**src/rtl/instruction_fetch_unit.sv**
```systemverilog
// Sequential instruction fetcher: walks the PC through instruction memory and
// queues {pc, inst} pairs in a 2-entry in-order buffer, with redirect and fault handling.
module instruction_fetch_unit #(
    parameter int unsigned MEM_BYTES = 16,
    parameter logic [63:0] RESET_PC  = 64'h0
) (
    input  logic        clk,
    input  logic        reset_n,
    input  logic        start,
    input  logic        redirect_valid,
    input  logic [63:0] redirect_pc,
    output logic [63:0] inst_addr,
    input  logic [31:0] inst_data,
    output logic        out_valid,
    input  logic        out_ready,
    output logic [31:0] out_inst,
    output logic [63:0] out_pc,
    output logic        busy,
    output logic        fault
);

    typedef enum logic [1:0] {IDLE, FETCH, DONE, FAULT} state_t;

    state_t      state_q, state_d;
    logic [63:0] pc_q, pc_d;
    logic [1:0]  count_q, count_d;
    logic [63:0] pc0_q, pc0_d, pc1_q, pc1_d;
    logic [31:0] inst0_q, inst0_d, inst1_q, inst1_d;

    logic pop;
    logic push;
    logic flush;
    logic end_of_mem;

    assign inst_addr = pc_q;
    assign out_valid = (count_q != 2'd0);
    assign out_inst  = inst0_q;
    assign out_pc    = pc0_q;
    assign busy      = (state_q == FETCH);
    assign fault     = (state_q == FAULT);

    // Range check in 65 bits so a PC near 2^64 cannot wrap past the limit.
    assign end_of_mem = (({1'b0, pc_q} + 65'd4) > 65'(MEM_BYTES));
    assign pop        = out_valid && out_ready;

    always_comb begin
        state_d = state_q;
        pc_d    = pc_q;
        count_d = count_q;
        pc0_d   = pc0_q;
        pc1_d   = pc1_q;
        inst0_d = inst0_q;
        inst1_d = inst1_q;
        push    = 1'b0;
        flush   = 1'b0;

        if (state_q != FAULT && redirect_valid) begin
            flush = 1'b1;
            if (redirect_pc[1:0] == 2'b00) begin
                pc_d    = redirect_pc;
                state_d = FETCH;
            end else begin
                state_d = FAULT;
            end
        end else begin
            case (state_q)
                IDLE: begin
                    if (start) state_d = FETCH;
                end
                FETCH: begin
                    if (end_of_mem) begin
                        state_d = DONE;
                    end else if (count_q != 2'd2 || pop) begin
                        push = 1'b1;
                        pc_d = pc_q + 64'd4;
                    end
                end
                default: ;
            endcase
        end

        // Slot 0 is always the head; slot 1 holds the younger entry when full.
        if (flush) begin
            count_d = 2'd0;
        end else begin
            case ({push, pop})
                2'b10: begin
                    if (count_q == 2'd0) begin
                        pc0_d   = pc_q;
                        inst0_d = inst_data;
                    end else begin
                        pc1_d   = pc_q;
                        inst1_d = inst_data;
                    end
                    count_d = count_q + 2'd1;
                end
                2'b01: begin
                    pc0_d   = pc1_q;
                    inst0_d = inst1_q;
                    count_d = count_q - 2'd1;
                end
                2'b11: begin
                    if (count_q == 2'd1) begin
                        pc0_d   = pc_q;
                        inst0_d = inst_data;
                    end else begin
                        pc0_d   = pc1_q;
                        inst0_d = inst1_q;
                        pc1_d   = pc_q;
                        inst1_d = inst_data;
                    end
                end
                default: ;
            endcase
        end
    end

    always_ff @(posedge clk or negedge reset_n) begin
        if (!reset_n) begin
            state_q <= IDLE;
            pc_q    <= RESET_PC;
            count_q <= 2'd0;
            pc0_q   <= 64'd0;
            pc1_q   <= 64'd0;
            inst0_q <= 32'd0;
            inst1_q <= 32'd0;
        end else begin
            state_q <= state_d;
            pc_q    <= pc_d;
            count_q <= count_d;
            pc0_q   <= pc0_d;
            pc1_q   <= pc1_d;
            inst0_q <= inst0_d;
            inst1_q <= inst1_d;
        end
    end

endmodule

```
**config.mk**
```make
export PLATFORM = asap7
export DESIGN_NAME = instruction_fetch_unit
export DESIGN_NICKNAME = d
export VERILOG_FILES = /design/src/rtl/instruction_fetch_unit.sv
export SDC_FILE = /design/constraint.sdc
export NUM_CORES = 1
export LEC_CHECK = 0
export BUFFER_PORTS_ARGS = -buffer_cell BUFx2_ASAP7_75t_R
export CAP_MARGIN = 20
export CORE_MARGIN = 3
export CORE_UTILIZATION = 40
export CORNER = TC
export CTS_CLUSTER_SIZE = 25
export DETAILED_ROUTE_END_ITERATION = 12
export PLACE_DENSITY = 0.62
export SYNTH_ARGS = -nofsm -noshare
export SYNTH_HDL_FRONTEND = slang
export SYNTH_SLANG_ARGS = --single-unit
```
**constraint.sdc**
```tcl
# times in ps, capacitances in fF
create_clock -name clk -period 530 [get_ports clk]
set_input_delay 53 -clock clk [delete_from_list [all_inputs] [get_ports clk]]
set_output_delay 53 -clock clk [all_outputs]
set_load 3 [all_outputs]
```
==> run summary, run 1 <==
The synthesis-to-finish area growth is 30.6%. Clock latency on the worst-skew pair, taken at its later pin, is 91 ps. The number of CTS-inserted buffers came out at 17. The detailed-route wire length is 6990 um. The share of synthesized flip-flops with an asynchronous set or reset is 100%. The most used standard cell by instance count after synthesis is INVx1_ASAP7_75t_R. The final route contains 18800 vias. The number of hold-slack violations in the final timing report is 0. The total die area is 903 um^2. The worst-case setup margin in the final layout came out at -41.3 ps. In this run the cell area of the synthesized design comes to 231 um^2. The number of warnings reported in the yosys synthesis log is 1. For this design the top-level I/O count stands at 264. After detailed routing, the average wire length per cell comes to 2.68 um.

The initial core utilization is 40.6%. The maximum net fanout on the critical path is 6. Sorting the synthesized cells by area gives the leading types as DFFASRHQNx1_ASAP7_75t_R, INVx1_ASAP7_75t_R, AO22x1_ASAP7_75t_R, OA21x2_ASAP7_75t_R, NOR2x1_ASAP7_75t_R. In this run the worst hold path is classified as in -> reg. For this design the ratio of total power to cell area is 7280 nW/um^2. Using the TritonRoute via totals, the vias-per-cell ratio works out to 7.22. The final period demand of the worst path came out at 571 ps.

The pin count of the biggest net entering global routing is 104. Input and output buffers added on the ports amount to 263. The cell row count is 88. Setup violations remaining at the end of the flow were counted as 256.

The count of antenna-violating nets left after detailed routing is 0. The utilization after layout is 53.0%. The final critical-path share of the clock period is 108%.

The number of flip-flops and latches in the synthesized netlist came out at 260. The main flop type after synthesis is DFFASRHQNx1_ASAP7_75t_R. The worst pin sits at a relative slew slack of 21.4%. The critical path data arrival time came out at 649 ps. The final instance count without filler cells is 2607. The number of cells produced by synthesis is 1680. The clock tree buffer depth is 3. The area inside the core boundary came out at 570 um^2.

After legalization and detailed placement, the total HPWL measured 5180 um. The placement-stage worst setup slack is -31.0 ps. The wire length of the first global-routing pass came out at 9910 um. The total count of max-transition violations in the final report came out at 0. The clock root buffer master is BUFx8_ASAP7_75t_R. The share of synthesized area in the top cell type comes to 42.6%.

The synthesized area divided by synthesized cell count came out at 0.138 um^2. The setup clock skew after layout is 9.52 ps. Counting instances in the post-synthesis netlist gives the leading cell types as INVx1_ASAP7_75t_R, DFFASRHQNx1_ASAP7_75t_R, BUFx2_ASAP7_75t_R. Setup repair after global routing could not meet its margin everywhere.

The share of final-layout standard cells stronger than drive strength 1 came out at 42.8%. The critical path required time came out at 607 ps. The slew of the pin with the lowest slew margin came out at 251 ps. The share of the yosys chip area belonging to registers is 42.6%. The number of design-rule violations left by the first detailed-router iteration came out at 434.

The highest attainable clock frequency is 1750 MHz. The top cell type by total area after synthesis is DFFASRHQNx1_ASAP7_75t_R. Routability-driven placement finished with a final weighted congestion of 0.640. Clock-pin slew was measured on the worst setup and hold paths at 16 ps. The post-route total power is 2.20 mW. Across the VDD grid, the largest voltage drop is 2880 uV. The total congestion overflow came out at 0. The checks that failed: setup timing.

The worst setup path is launched from a flop. The worst setup path is of the reg -> reg kind. The antenna diode count came out at 0.

The number of remaining DRC errors came out at 0. The floorplan step set the die height to 30.0 um. In this run the horizontal extent of the chip is 30.0 um.

The H-tree depth is 1. The number of maximum-capacitance constraint violations came out at 0. The reported leakage power is 274 nW.

The run finished, with violations left. The number of placed cells counting well taps is 2452. The via count of the first global-routing pass came to 16600.

The kind of end point of the critical path is a flop. The netlist uses 40 different library cells. The pre-antenna-repair detailed-routing pass consisted of 4 iterations. The number of nets in the finished design came out at 2521.

The aggregate global-route resource usage came out at 8.68%. The TritonCTS clock tree is done. The clock drives 260 sinks.
-- cell usage in the layout (no fill, tap or decap), drive strengths merged --
cell type	instances
NOR2	94
AO221	18
OR5	25
OR2	27
AND2	63
AOI211	1
DFFASRHQN	260
INV	311
OAI22	3
XNOR2	28
OA21	83
OA22	1
AO22	96
AO21	90
AND4	8
AO222	1
TIEHI	260
OA31	10
AND5	9
NOR3	16
AO211	5
OR4	40
AO31	31
OA33	1
NAND2	81
OA211	62
AOI21	10
AOI221	1
AND3	86
OAI21	16
AOI22	17
NAND3	3
OR3	47
CKINVDC	1
AO32	5
BUF	621
-- repair_timing --
action / in CTS / in global routing
hold endpoints to repair: 170 / 8
gates resized for setup: 32 / 116
pin swaps: 8 / 9
setup buffers: 7 / 24
gates cloned: 5 / 18
hold buffers: 66 / 6
endpoints found under the setup margin: 250 / 256
-- registers in the layout, indices dropped and copies added (netlist names) --
signal,flops
count_q,2
inst1_q,32
inst_addr,64
out_inst,32
out_pc,64
pc1_q,64
state_q,2
-- worst max-delay path: stages, from the launching register on --
cell                     delay, ps
DFFASRHQNx1_ASAP7_75t_R         62
OR4x1_ASAP7_75t_R               60
BUFx3_ASAP7_75t_R               31
OR3x1_ASAP7_75t_R               41
OR3x1_ASAP7_75t_R               39
BUFx6f_ASAP7_75t_R              23
OR2x2_ASAP7_75t_R               27
AO221x1_ASAP7_75t_R             30
OR5x1_ASAP7_75t_R               41
OR5x1_ASAP7_75t_R               59
OR4x2_ASAP7_75t_R               61
BUFx3_ASAP7_75t_R               32
AO21x1_ASAP7_75t_R              23
AO22x1_ASAP7_75t_R              25
-- stage by stage --
step / cell area [um^2] / TNS (ps) / hold slack [ps]
CTS: 294 / -5365 / 0.213
finish: 302 / -7507 / 3.80
detailed placement: 279 / -4424 / 58.1
global placement: 279 / -2954 / 57.8
global route: 302 / -9859 / 0.403
floorplan: 248 / -2359 / 31.8
-- metal layers --
layer / vias up / GRT usage [%] / wire length [um]
M6: 2 / 0 / 2
M7: - / 0 / 1
M3: 1301 / 17.6 / 3340
M1: 6908 / - / -
M2: 10400 / 18.2 / 2420
M4: 183 / 4.70 / 999
M5: 4 / 1.85 / 228
-- where the power goes --
| group | total [mW] | switching [mW] | leakage (nW) | internal, mW |
|---|---|---|---|---|
| registers | 0.735 | 0.0613 | 46.3 | 0.674 |
| clock network | 0.475 | 0.218 | 10.5 | 0.257 |
| logic | 0.988 | 0.512 | 217 | 0.476 |
| total | 2.20 | 0.792 | 274 | 1.41 |
-- path summary, 6_finish.rpt --
kind	to	slack, ps	startpoint	depth (start not counted)
worst min-delay path	inst_addr[50]$_DFFE_PN0P_	4	redirect_pc[50]	3
min in group asynchronous	out_inst[13]$_DFFE_PN0P_	9	reset_n	3
max in group asynchronous	pc1_q[6]$_DFFE_PN0P_	351	reset_n	4
worst min register to register	out_pc[1]$_DFFE_PN0P_	57	out_pc[1]$_DFFE_PN0P_	1
worst max-delay path	out_inst[11]$_DFFE_PN0P_	-41	inst_addr[23]$_DFFE_PN0P_	13
worst max register to register	out_inst[11]$_DFFE_PN0P_	-41	inst_addr[23]$_DFFE_PN0P_	13
-- cell families after synthesis --
family                 Yosys count  synth area share (%)
AO/OA/AOI/OAI                  451                  24.5
buffers and inverters          441                  10.6
XOR/XNOR                        28                  1.94
AND/OR/NAND/NOR                499                  20.3
flip-flops                     260                  42.6
other                            1                0.0189
-- cell type report --
cell class | instances | area [um^2]
Inverter | 306 | 13.4
Timing Repair Buffer | 597 | 55.0
Tie cell | 260 | 11.4
Multi-Input combinational cell | 978 | 112
Fill cell | 2997 | 268
Sequential cell | 260 | 98.6
Clock buffer | 24 | 6.36
Clock inverter | 6 | 0.787
Tap cell | 176 | 5.13
(Power assumes the default switching activity.)
==> run 2: changes to the inputs <==
--- a/config.mk
+++ b/config.mk
@@ -7,7 +7,6 @@
 export LEC_CHECK = 0
 export BUFFER_PORTS_ARGS = -buffer_cell BUFx2_ASAP7_75t_R
 export CAP_MARGIN = 20
-export CORE_MARGIN = 3
 export CORE_UTILIZATION = 40
 export CORNER = TC
 export CTS_CLUSTER_SIZE = 25
==> run 2 against run 1 <==
Effect of this change:
- highest routed layer is now M5
- first-iteration DRC count shrank 41%
- the run still ends with setup timing unresolved
- sequential share of layout area is 0.65 points lower
- design area increased by 2.0%
- flip-flop and latch count stayed put
- clock-buffer cell count shrank 3
- die area decreased by 25%
- via count is 0.38% higher
- worst setup slack worse by 3.5 ps
- critical endpoint is now inst1_q[28]$_DFFE_PN0P_
- utilization increased by 1.1 points
==> run summary, run 2 (synthesis results as in run 1) <==
The peak per-stage delay on the critical path is 73 ps (+11 ps). The final number of setup-violating endpoints came out at 256 (unchanged). The via density per instance was 7.26 (+0.54%). The slowest stage of the critical path belongs to the cell OR5x2_ASAP7_75t_R. The cell type group with the largest total delay on the critical path is simple AND/OR/NAND/NOR gates.

The aggregate global-route resource usage came out at 11.2% (+2.6 points). The number of maximum-capacitance constraint violations came out at 0 (unchanged). The cell row count came out at 88 (unchanged). The areal power density over the cells was 7170 nW/um^2 (-1.5%). The post-route total power is 2.21 mW (+0.50%). The number of CTS-inserted buffers was 17 (unchanged). The count of antenna-violating nets left after detailed routing came to 0 (unchanged). The M4 routed wirelength is 754 um (-25%). The most frequent standard cell in the layout excluding fill and tap cells is BUFx2_ASAP7_75t_R.

The pin count of the biggest net entering global routing was 123 (+18%). TritonCTS built the clock tree. The H-tree depth came out at 1 (unchanged).

The critical path required time came out at 594 ps (-13 ps). The cell sitting at the root of the clock tree is a BUFx8_ASAP7_75t_R. The worst ir drop on vdd came out at 2830 uV (-1.9%).

The flow ran to the end, but the final reports show violations. The number of nets in the finished design came out at 2518 (-0.12%). The share of final-layout standard cells stronger than drive strength 1 is 43.5% (+0.73 points).

The number of iterations in the first detailed-routing pass was 4 (unchanged). The horizontal die dimension is 26.0 um (-13%). Setup repair after global routing could not meet its margin everywhere. The M3 routed wirelength came out at 3280 um (-1.8%). The final weighted congestion in routability-driven placement is 0.627 (-2.0%). The total via count after detailed routing came to 18900 (+0.38%). The critical path is of the reg -> reg type. The final critical-path share of the clock period is 108% (+0.67 points). The synthesis-to-finish area growth came out at 33.3%.

The number of remaining DRC errors is 0 (unchanged). The wire length per cell came out at 2.52 um (-6.2%). The wire length of the first global-routing pass came out at 9700 um (-2.1%). The critical path data arrival time is 639 ps (-10 ps).

The number of input and output port buffers inserted is 263 (unchanged). The initial core utilization came to 40.6% (unchanged). The clock-pin transition on the worst setup and hold timing paths was 17 ps (about the same).

The slew of the pin with the lowest slew margin was 261 ps (+9.57 ps). The final reports fail on setup timing. The die extent in y is 26.0 um (-13%). In this run the worst hold path is classified as in -> reg. The startpoint identified for the worst hold timing path is inst_data[17]. The clock latency reported for the late side of the worst-skew pair came out at 89 ps (-2 ps). The top cell types in the final layout, fill and taps aside, are BUFx2_ASAP7_75t_R, INVx1_ASAP7_75t_R, DFFASRHQNx1_ASAP7_75t_R, TIEHIx1_ASAP7_75t_R, BUFx3_ASAP7_75t_R. The number of sinks driven by the clock tree came out at 260 (unchanged). The total die area is 678 um^2 (-25%). The clock tree buffer depth is 3 (unchanged). The count of boundary I/O pins came out at 264 (unchanged).

The area inside the core boundary came to 570 um^2 (unchanged). The antenna diode count is 0 (unchanged). The total congestion overflow is 0 (unchanged). Walking the worst path, the cells encountered are OR5x2 -> BUFx3 -> OR3x1 -> OR4x1 -> OR5x1 -> XNOR2x2 -> OR5x1 -> NOR3x1 -> BUFx3 -> AND3x4 -> BUFx6f -> BUFx12f -> BUFx12f -> OA21x2. The startpoint identified for the worst register-to-register timing path is inst_addr[6]$_DFFE_PN0P_.

The final worst hold slack is 3.63 ps (-0.166 ps). The setup clock skew after layout came out at 9.30 ps (-0.220 ps). The via count of the first global-routing pass is 17200 (+3.2%).

The maximum net fanout on the critical path was 6 (unchanged). The number of hold-slack violations in the final timing report came out at 0 (unchanged). The number of design-rule violations left by the first detailed-router iteration came out at 254 (-41%). The normalized max-slew margin came out at 18.4% (-3.0 points). The count of buffer and inverter cells on the critical path was 5 (+2). The worst-case setup margin in the final layout is -44.9 ps (-3.54 ps). STA classifies the critical path endpoint as a flop. The highest attainable clock frequency came out at 1740 MHz (-0.62%). The reported leakage power was 290 nW (+6.0%). The start point of the critical path is inst_addr[6]$_DFFE_PN0P_. The worst setup path is launched from a flop.

The total count of max-transition violations in the final report is 0 (unchanged). The detailed-route wire length came out at 6550 um (-6.4%). The wire length the detailed router placed on M2 is 2290 um (-5.5%). The detailed placer's ending HPWL came out at 4600 um (-11%). The final period demand of the worst path came out at 575 ps (+3.54 ps).
[run 2: what timing repair did]
| item | 4_1_cts | 5_1_grt |
|---|---|---|
| hold buffers | 38 | 19 |
| endpoints found under the hold margin | 119 | 19 |
| gates cloned | 23 | 11 |
| endpoints found under the setup margin | 251 | 257 |
| resized for setup | 177 | 83 |
| setup buffers | 28 | 14 |
| pin swaps | 13 | 18 |
[run 2: metrics by stage]
| step | setup TNS, ps | setup WS (ps) | std cells | util, % | instance area, um^2 |
|---|---|---|---|---|---|
| finish | -8253 | -44.9 | 2603 | 54.1 | 308 |
| global route | -11293 | -55.8 | 2603 | 54.1 | 308 |
| CTS | -7525 | -42.1 | 2567 | 53.1 | 302 |
| detailed placement | -6855 | -43.8 | 2449 | 48.9 | 279 |
| global placement | -6150 | -42.4 | 2449 | 48.9 | 279 |
| floorplan | -2359 | -41.2 | 1939 | - | 248 |
[run 2: power breakdown]
group / internal (mW) / switching (mW) / leakage, nW
combinational: 0.496 / 0.511 / 234
sequential: 0.673 / 0.0616 / 46.3
clock: 0.241 / 0.226 / 10.2
total: 1.41 / 0.799 / 290
[run 2: metal layers]
layer | up-vias | share of wire (%) | track usage [%]
M1 | 6901 | - | -
M2 | 10600 | 35 | 25.3
M3 | 1265 | 50 | 23.7
M4 | 178 | 12 | 3.07
M5 | 0 | 3.5 | 2.70
M6 | 0 | 0 | 0
M7 | - | 0 | 0
[run 2: final timing paths]
| path | cells past startpoint | slack (ps) | endpoint |
|---|---|---|---|
| min in group asynchronous | 3 | 13 | pc1_q[44]$_DFFE_PN0P_ |
| min reg2reg | 1 | 57 | out_inst[31]$_DFFE_PN0P_ |
| max in group asynchronous | 4 | 378 | inst_addr[26]$_DFFE_PN0P_ |
| max | 14 | -45 | inst1_q[28]$_DFFE_PN0P_ |
| max reg2reg | 14 | -45 | inst1_q[28]$_DFFE_PN0P_ |
| min | 4 | 4 | inst1_q[17]$_DFFE_PN0P_ |
[run 2: layout make-up]
type                    count  area [um^2]
multi-input cells         978          113
clock inverters             8         1.50
repair buffers            594         59.2
flip-flops and latches    260         98.6
clock buffers              21         5.80
well taps                 176         5.13
inverters                 306         13.4
fillers                  2973          261
tie cells                 260         11.4
[run 2: worst register-to-register path, stage by stage (launching register included)]
cell and delay [ps]:
DFFASRHQNx1_ASAP7_75t_R 61, OR5x2_ASAP7_75t_R 73, BUFx3_ASAP7_75t_R 29, OR3x1_ASAP7_75t_R 36, OR4x1_ASAP7_75t_R 53, OR5x1_ASAP7_75t_R 54
XNOR2x2_ASAP7_75t_R 30, OR5x1_ASAP7_75t_R 50, NOR3x1_ASAP7_75t_R 20, BUFx3_ASAP7_75t_R 27, AND3x4_ASAP7_75t_R 32, BUFx6f_ASAP7_75t_R 21
BUFx12f_ASAP7_75t_R 22, BUFx12f_ASAP7_75t_R 24, OA21x2_ASAP7_75t_R 21
==> run 3: changes to the inputs <==
--- a/config.mk
+++ b/config.mk
@@ -12,6 +12,7 @@
 export CTS_CLUSTER_SIZE = 25
 export DETAILED_ROUTE_END_ITERATION = 12
 export PLACE_DENSITY = 0.62
+export SKIP_CTS_REPAIR_TIMING = 1
 export SYNTH_ARGS = -nofsm -noshare
 export SYNTH_HDL_FRONTEND = slang
 export SYNTH_SLANG_ARGS = --single-unit
==> run 3 against run 2 <==
Effect of this change:
- the run still ends with setup timing unresolved
- worst hold slack lost 1.8 ps
- flip-flop and latch count unchanged
- utilization shrank 1.8 points
- first-iteration DRC count rose by 20%
- global-route usage is 0.62 points lower
- clock-buffer cell count stayed put
- final cell count down 1.5%
- total power is 3.0% lower
- worst setup slack got worse by 7.6 ps
- largest power group unchanged
==> run summary, run 3 (synthesis results as in run 1) <==
The total via count after detailed routing is 18500 (-2.1%). The clock tree buffer depth is 3 (unchanged). The kind of end point of the critical path is a flop. The via density per instance came out at 7.22 (-0.61%). The library cell used most frequently in the layout, excluding fill and tap cells, is BUFx2_ASAP7_75t_R.

The internal power came to 1.36 mW (-3.5%). The count of boundary I/O pins is 264 (unchanged). The worst ir drop on vdd came to 2530 uV (-11%). The clock-pin transition on the worst setup and hold timing paths is 18 ps (about the same).

The number of maximum-capacitance constraint violations came to 0 (unchanged). The aggregate global-route resource usage is 10.6% (-0.62 points). The detailed placer's ending HPWL came out at 4600 um (unchanged). The share of final-layout standard cells stronger than drive strength 1 is 39.8% (-3.7 points). The normalized max-slew margin came to 6.01% (-12 points). The combinational group share of total power is 43.9% (-1.7 points).

The slew of the pin with the lowest slew margin is 301 ps (+39.7 ps). The number of sinks driven by the clock tree is 260 (unchanged). The final critical-path share of the clock period came out at 110% (+1.4 points). The clock latency reported for the late side of the worst-skew pair came to 88 ps (about the same). The total congestion overflow was 0 (unchanged).

Setup repair after global routing could not meet its margin everywhere. The signal on the critical path passes through OR5x2 -> OR2x6 -> OR4x1 -> BUFx3 -> NOR3x1 -> XNOR2x2 -> OR5x1 -> OR5x1 -> BUFx3 -> OA31x2 -> BUFx12f -> NAND2x1 -> OA21x2. The H-tree depth is 1 (unchanged). The number of CTS-inserted buffers came out at 17 (unchanged).

The slack of the worst reg-to-reg path came out at -52 ps (-8 ps). The largest individual stage delay along the critical path comes from the cell OR5x2_ASAP7_75t_R. The post-route total power came to 2.14 mW (-3.0%).

The number of iterations in the first detailed-routing pass was 4 (unchanged). The M3 routed wirelength came out at 3080 um (-6.3%). Leaving out fill and tap cells, the most frequent cells in the layout are BUFx2_ASAP7_75t_R, INVx1_ASAP7_75t_R, DFFASRHQNx1_ASAP7_75t_R, TIEHIx1_ASAP7_75t_R, BUFx3_ASAP7_75t_R.

The instance count along the most critical hold path came out at 4 (unchanged). The M4 routed wirelength came to 695 um (-7.8%). The area inside the core boundary is 570 um^2 (unchanged). The total count of max-transition violations in the final report came out at 0 (unchanged). The antenna diode count is 0 (unchanged).

The critical path launch point type is a flop. The detailed-route wire length came out at 6270 um (-4.3%). The final reports fail on setup timing.

The maximum net fanout on the critical path came to 44 (+38). The critical path data arrival time came to 648 ps (+9 ps). The part of the total power dissipated in sequential elements came to 34.3% (+1.0 points). In this run the most critical hold path is launched from inst_data[17]. In this run the critical register-to-register path is launched from inst_addr[2]$_DFFE_PN0P_. The initial core utilization came to 40.6% (unchanged). The worst-case setup margin in the final layout came out at -52.4 ps (-7.56 ps). The total die area was 678 um^2 (unchanged). The wire length per cell is 2.44 um (-2.9%). The number of input and output port buffers inserted came out at 263 (unchanged). The synthesis-to-finish area growth is 29.0%. The final number of setup-violating endpoints is 256 (unchanged).

The number of hold-slack violations in the final timing report came out at 0 (unchanged). The highest attainable clock frequency was 1720 MHz (-1.3%). The number of nets in the finished design is 2479 (-1.5%). The number of cells on the worst reg-to-reg path came to 13 (-1). The final worst hold slack is 1.82 ps (-1.81 ps). The clock network power share was 21.8% (+0.7 points). The peak per-stage delay on the critical path is 74 ps (about the same). The run finished, with violations left. The cell row count came out at 88 (unchanged).

The type of the worst setup path is reg -> reg. The number of remaining DRC errors came out at 0 (unchanged). The power dissipated by switching net loads is 0.781 mW (-2.2%).

The endpoint identified for the worst register-to-register timing path is out_inst[28]$_DFFE_PN0P_. The areal power density over the cells is 7190 nW/um^2 (+0.23%). The number of design-rule violations left by the first detailed-router iteration is 305 (+20%). The final period demand of the worst path came out at 582 ps (+7.56 ps). The horizontal die dimension came out at 26.0 um (unchanged).

The final weighted congestion in routability-driven placement came to 0.627 (unchanged). TritonCTS built the clock tree. The path class of the lowest-slack min-delay path is in -> reg.

The setup total negative slack is -8116 ps (+137 ps). The critical path required time is 595 ps (about the same). The reported leakage power came out at 264 nW (-9.0%). The end point of the worst hold path is inst1_q[17]$_DFFE_PN0P_. The pin count of the biggest net entering global routing came to 123 (unchanged).

The die extent in y came out at 26.0 um (unchanged). The wire length of the first global-routing pass is 9220 um (-5.0%). The count of antenna-violating nets left after detailed routing is 0 (unchanged).

The net switching fraction of the power is 36.4% (+0.30 points). The root buffer cell chosen for the clock tree is BUFx8_ASAP7_75t_R. The wire length the detailed router placed on M2 came out at 2270 um (-0.61%). The setup clock skew after layout is 9.43 ps (+0.129 ps).

The via count of the first global-routing pass is 16500 (-3.9%).
==> run 3: per-layer routing <==
layer,part of all wire (%),track usage [%]
M2,36,24.6
M6,0,0
M3,49,22.0
M7,0,0
M5,3.6,2.49
M4,11,2.77
==> run 3: critical path: cells and delay by family (launching register included) <==
family | cells | cell delay [ps]
AND/OR/NAND/NOR | 7 | 296
buffers and inverters | 3 | 85
flip-flops | 1 | 63
AO/OA/AOI/OAI | 2 | 59
XOR/XNOR | 1 | 37
==> run 3: stage by stage <==
step                      setup slack (ps)  cell area [um^2]  util (%)  cells
final                                -52.4               298      52.4   2564
after global routing                 -64.2               298      52.4   2564
after CTS                            -56.4               286      50.2   2478
after detailed placement             -43.8               279      48.9   2449
after global placement               -42.4               279      48.9   2449
after floorplan                      -41.2               248         -   1939
==> run 3: worst max path at each step <==
stage | from | endpoint | slack [ps] | depth (start not counted)
floorplan | inst_addr[8]$_DFFE_PN0P_ | out_inst[31]$_DFFE_PN0P_ | -41 | 15
global placement | inst_addr[6]$_DFFE_PN0P_ | out_inst[27]$_DFFE_PN0P_ | -42 | 13
detailed placement | inst_addr[6]$_DFFE_PN0P_ | out_inst[28]$_DFFE_PN0P_ | -44 | 13
CTS | inst_addr[6]$_DFFE_PN0P_ | out_inst[28]$_DFFE_PN0P_ | -56 | 13
global route | inst_addr[2]$_DFFE_PN0P_ | out_inst[15]$_DFFE_PN0P_ | -64 | 13
finish | inst_addr[2]$_DFFE_PN0P_ | out_inst[28]$_DFFE_PN0P_ | -52 | 13
==> run 3: layout make-up <==
class	count	area [um^2]
repair buffers	555	51.1
clock inverters	8	1.50
multi-input cells	978	111
fillers	2992	271
clock buffers	21	5.80
inverters	306	13.4
tie cells	260	11.4
flip-flops and latches	260	98.6
well taps	176	5.13
==> run 3: power groups by stage <==
stage,logic [mW],registers [mW],clock network (mW)
global placement,0.916,0.747,0
detailed placement,0.923,0.747,0
global route,0.985,0.742,0.491
finish,0.941,0.735,0.466
floorplan,0.659,0.742,0
CTS,0.925,0.735,0.471
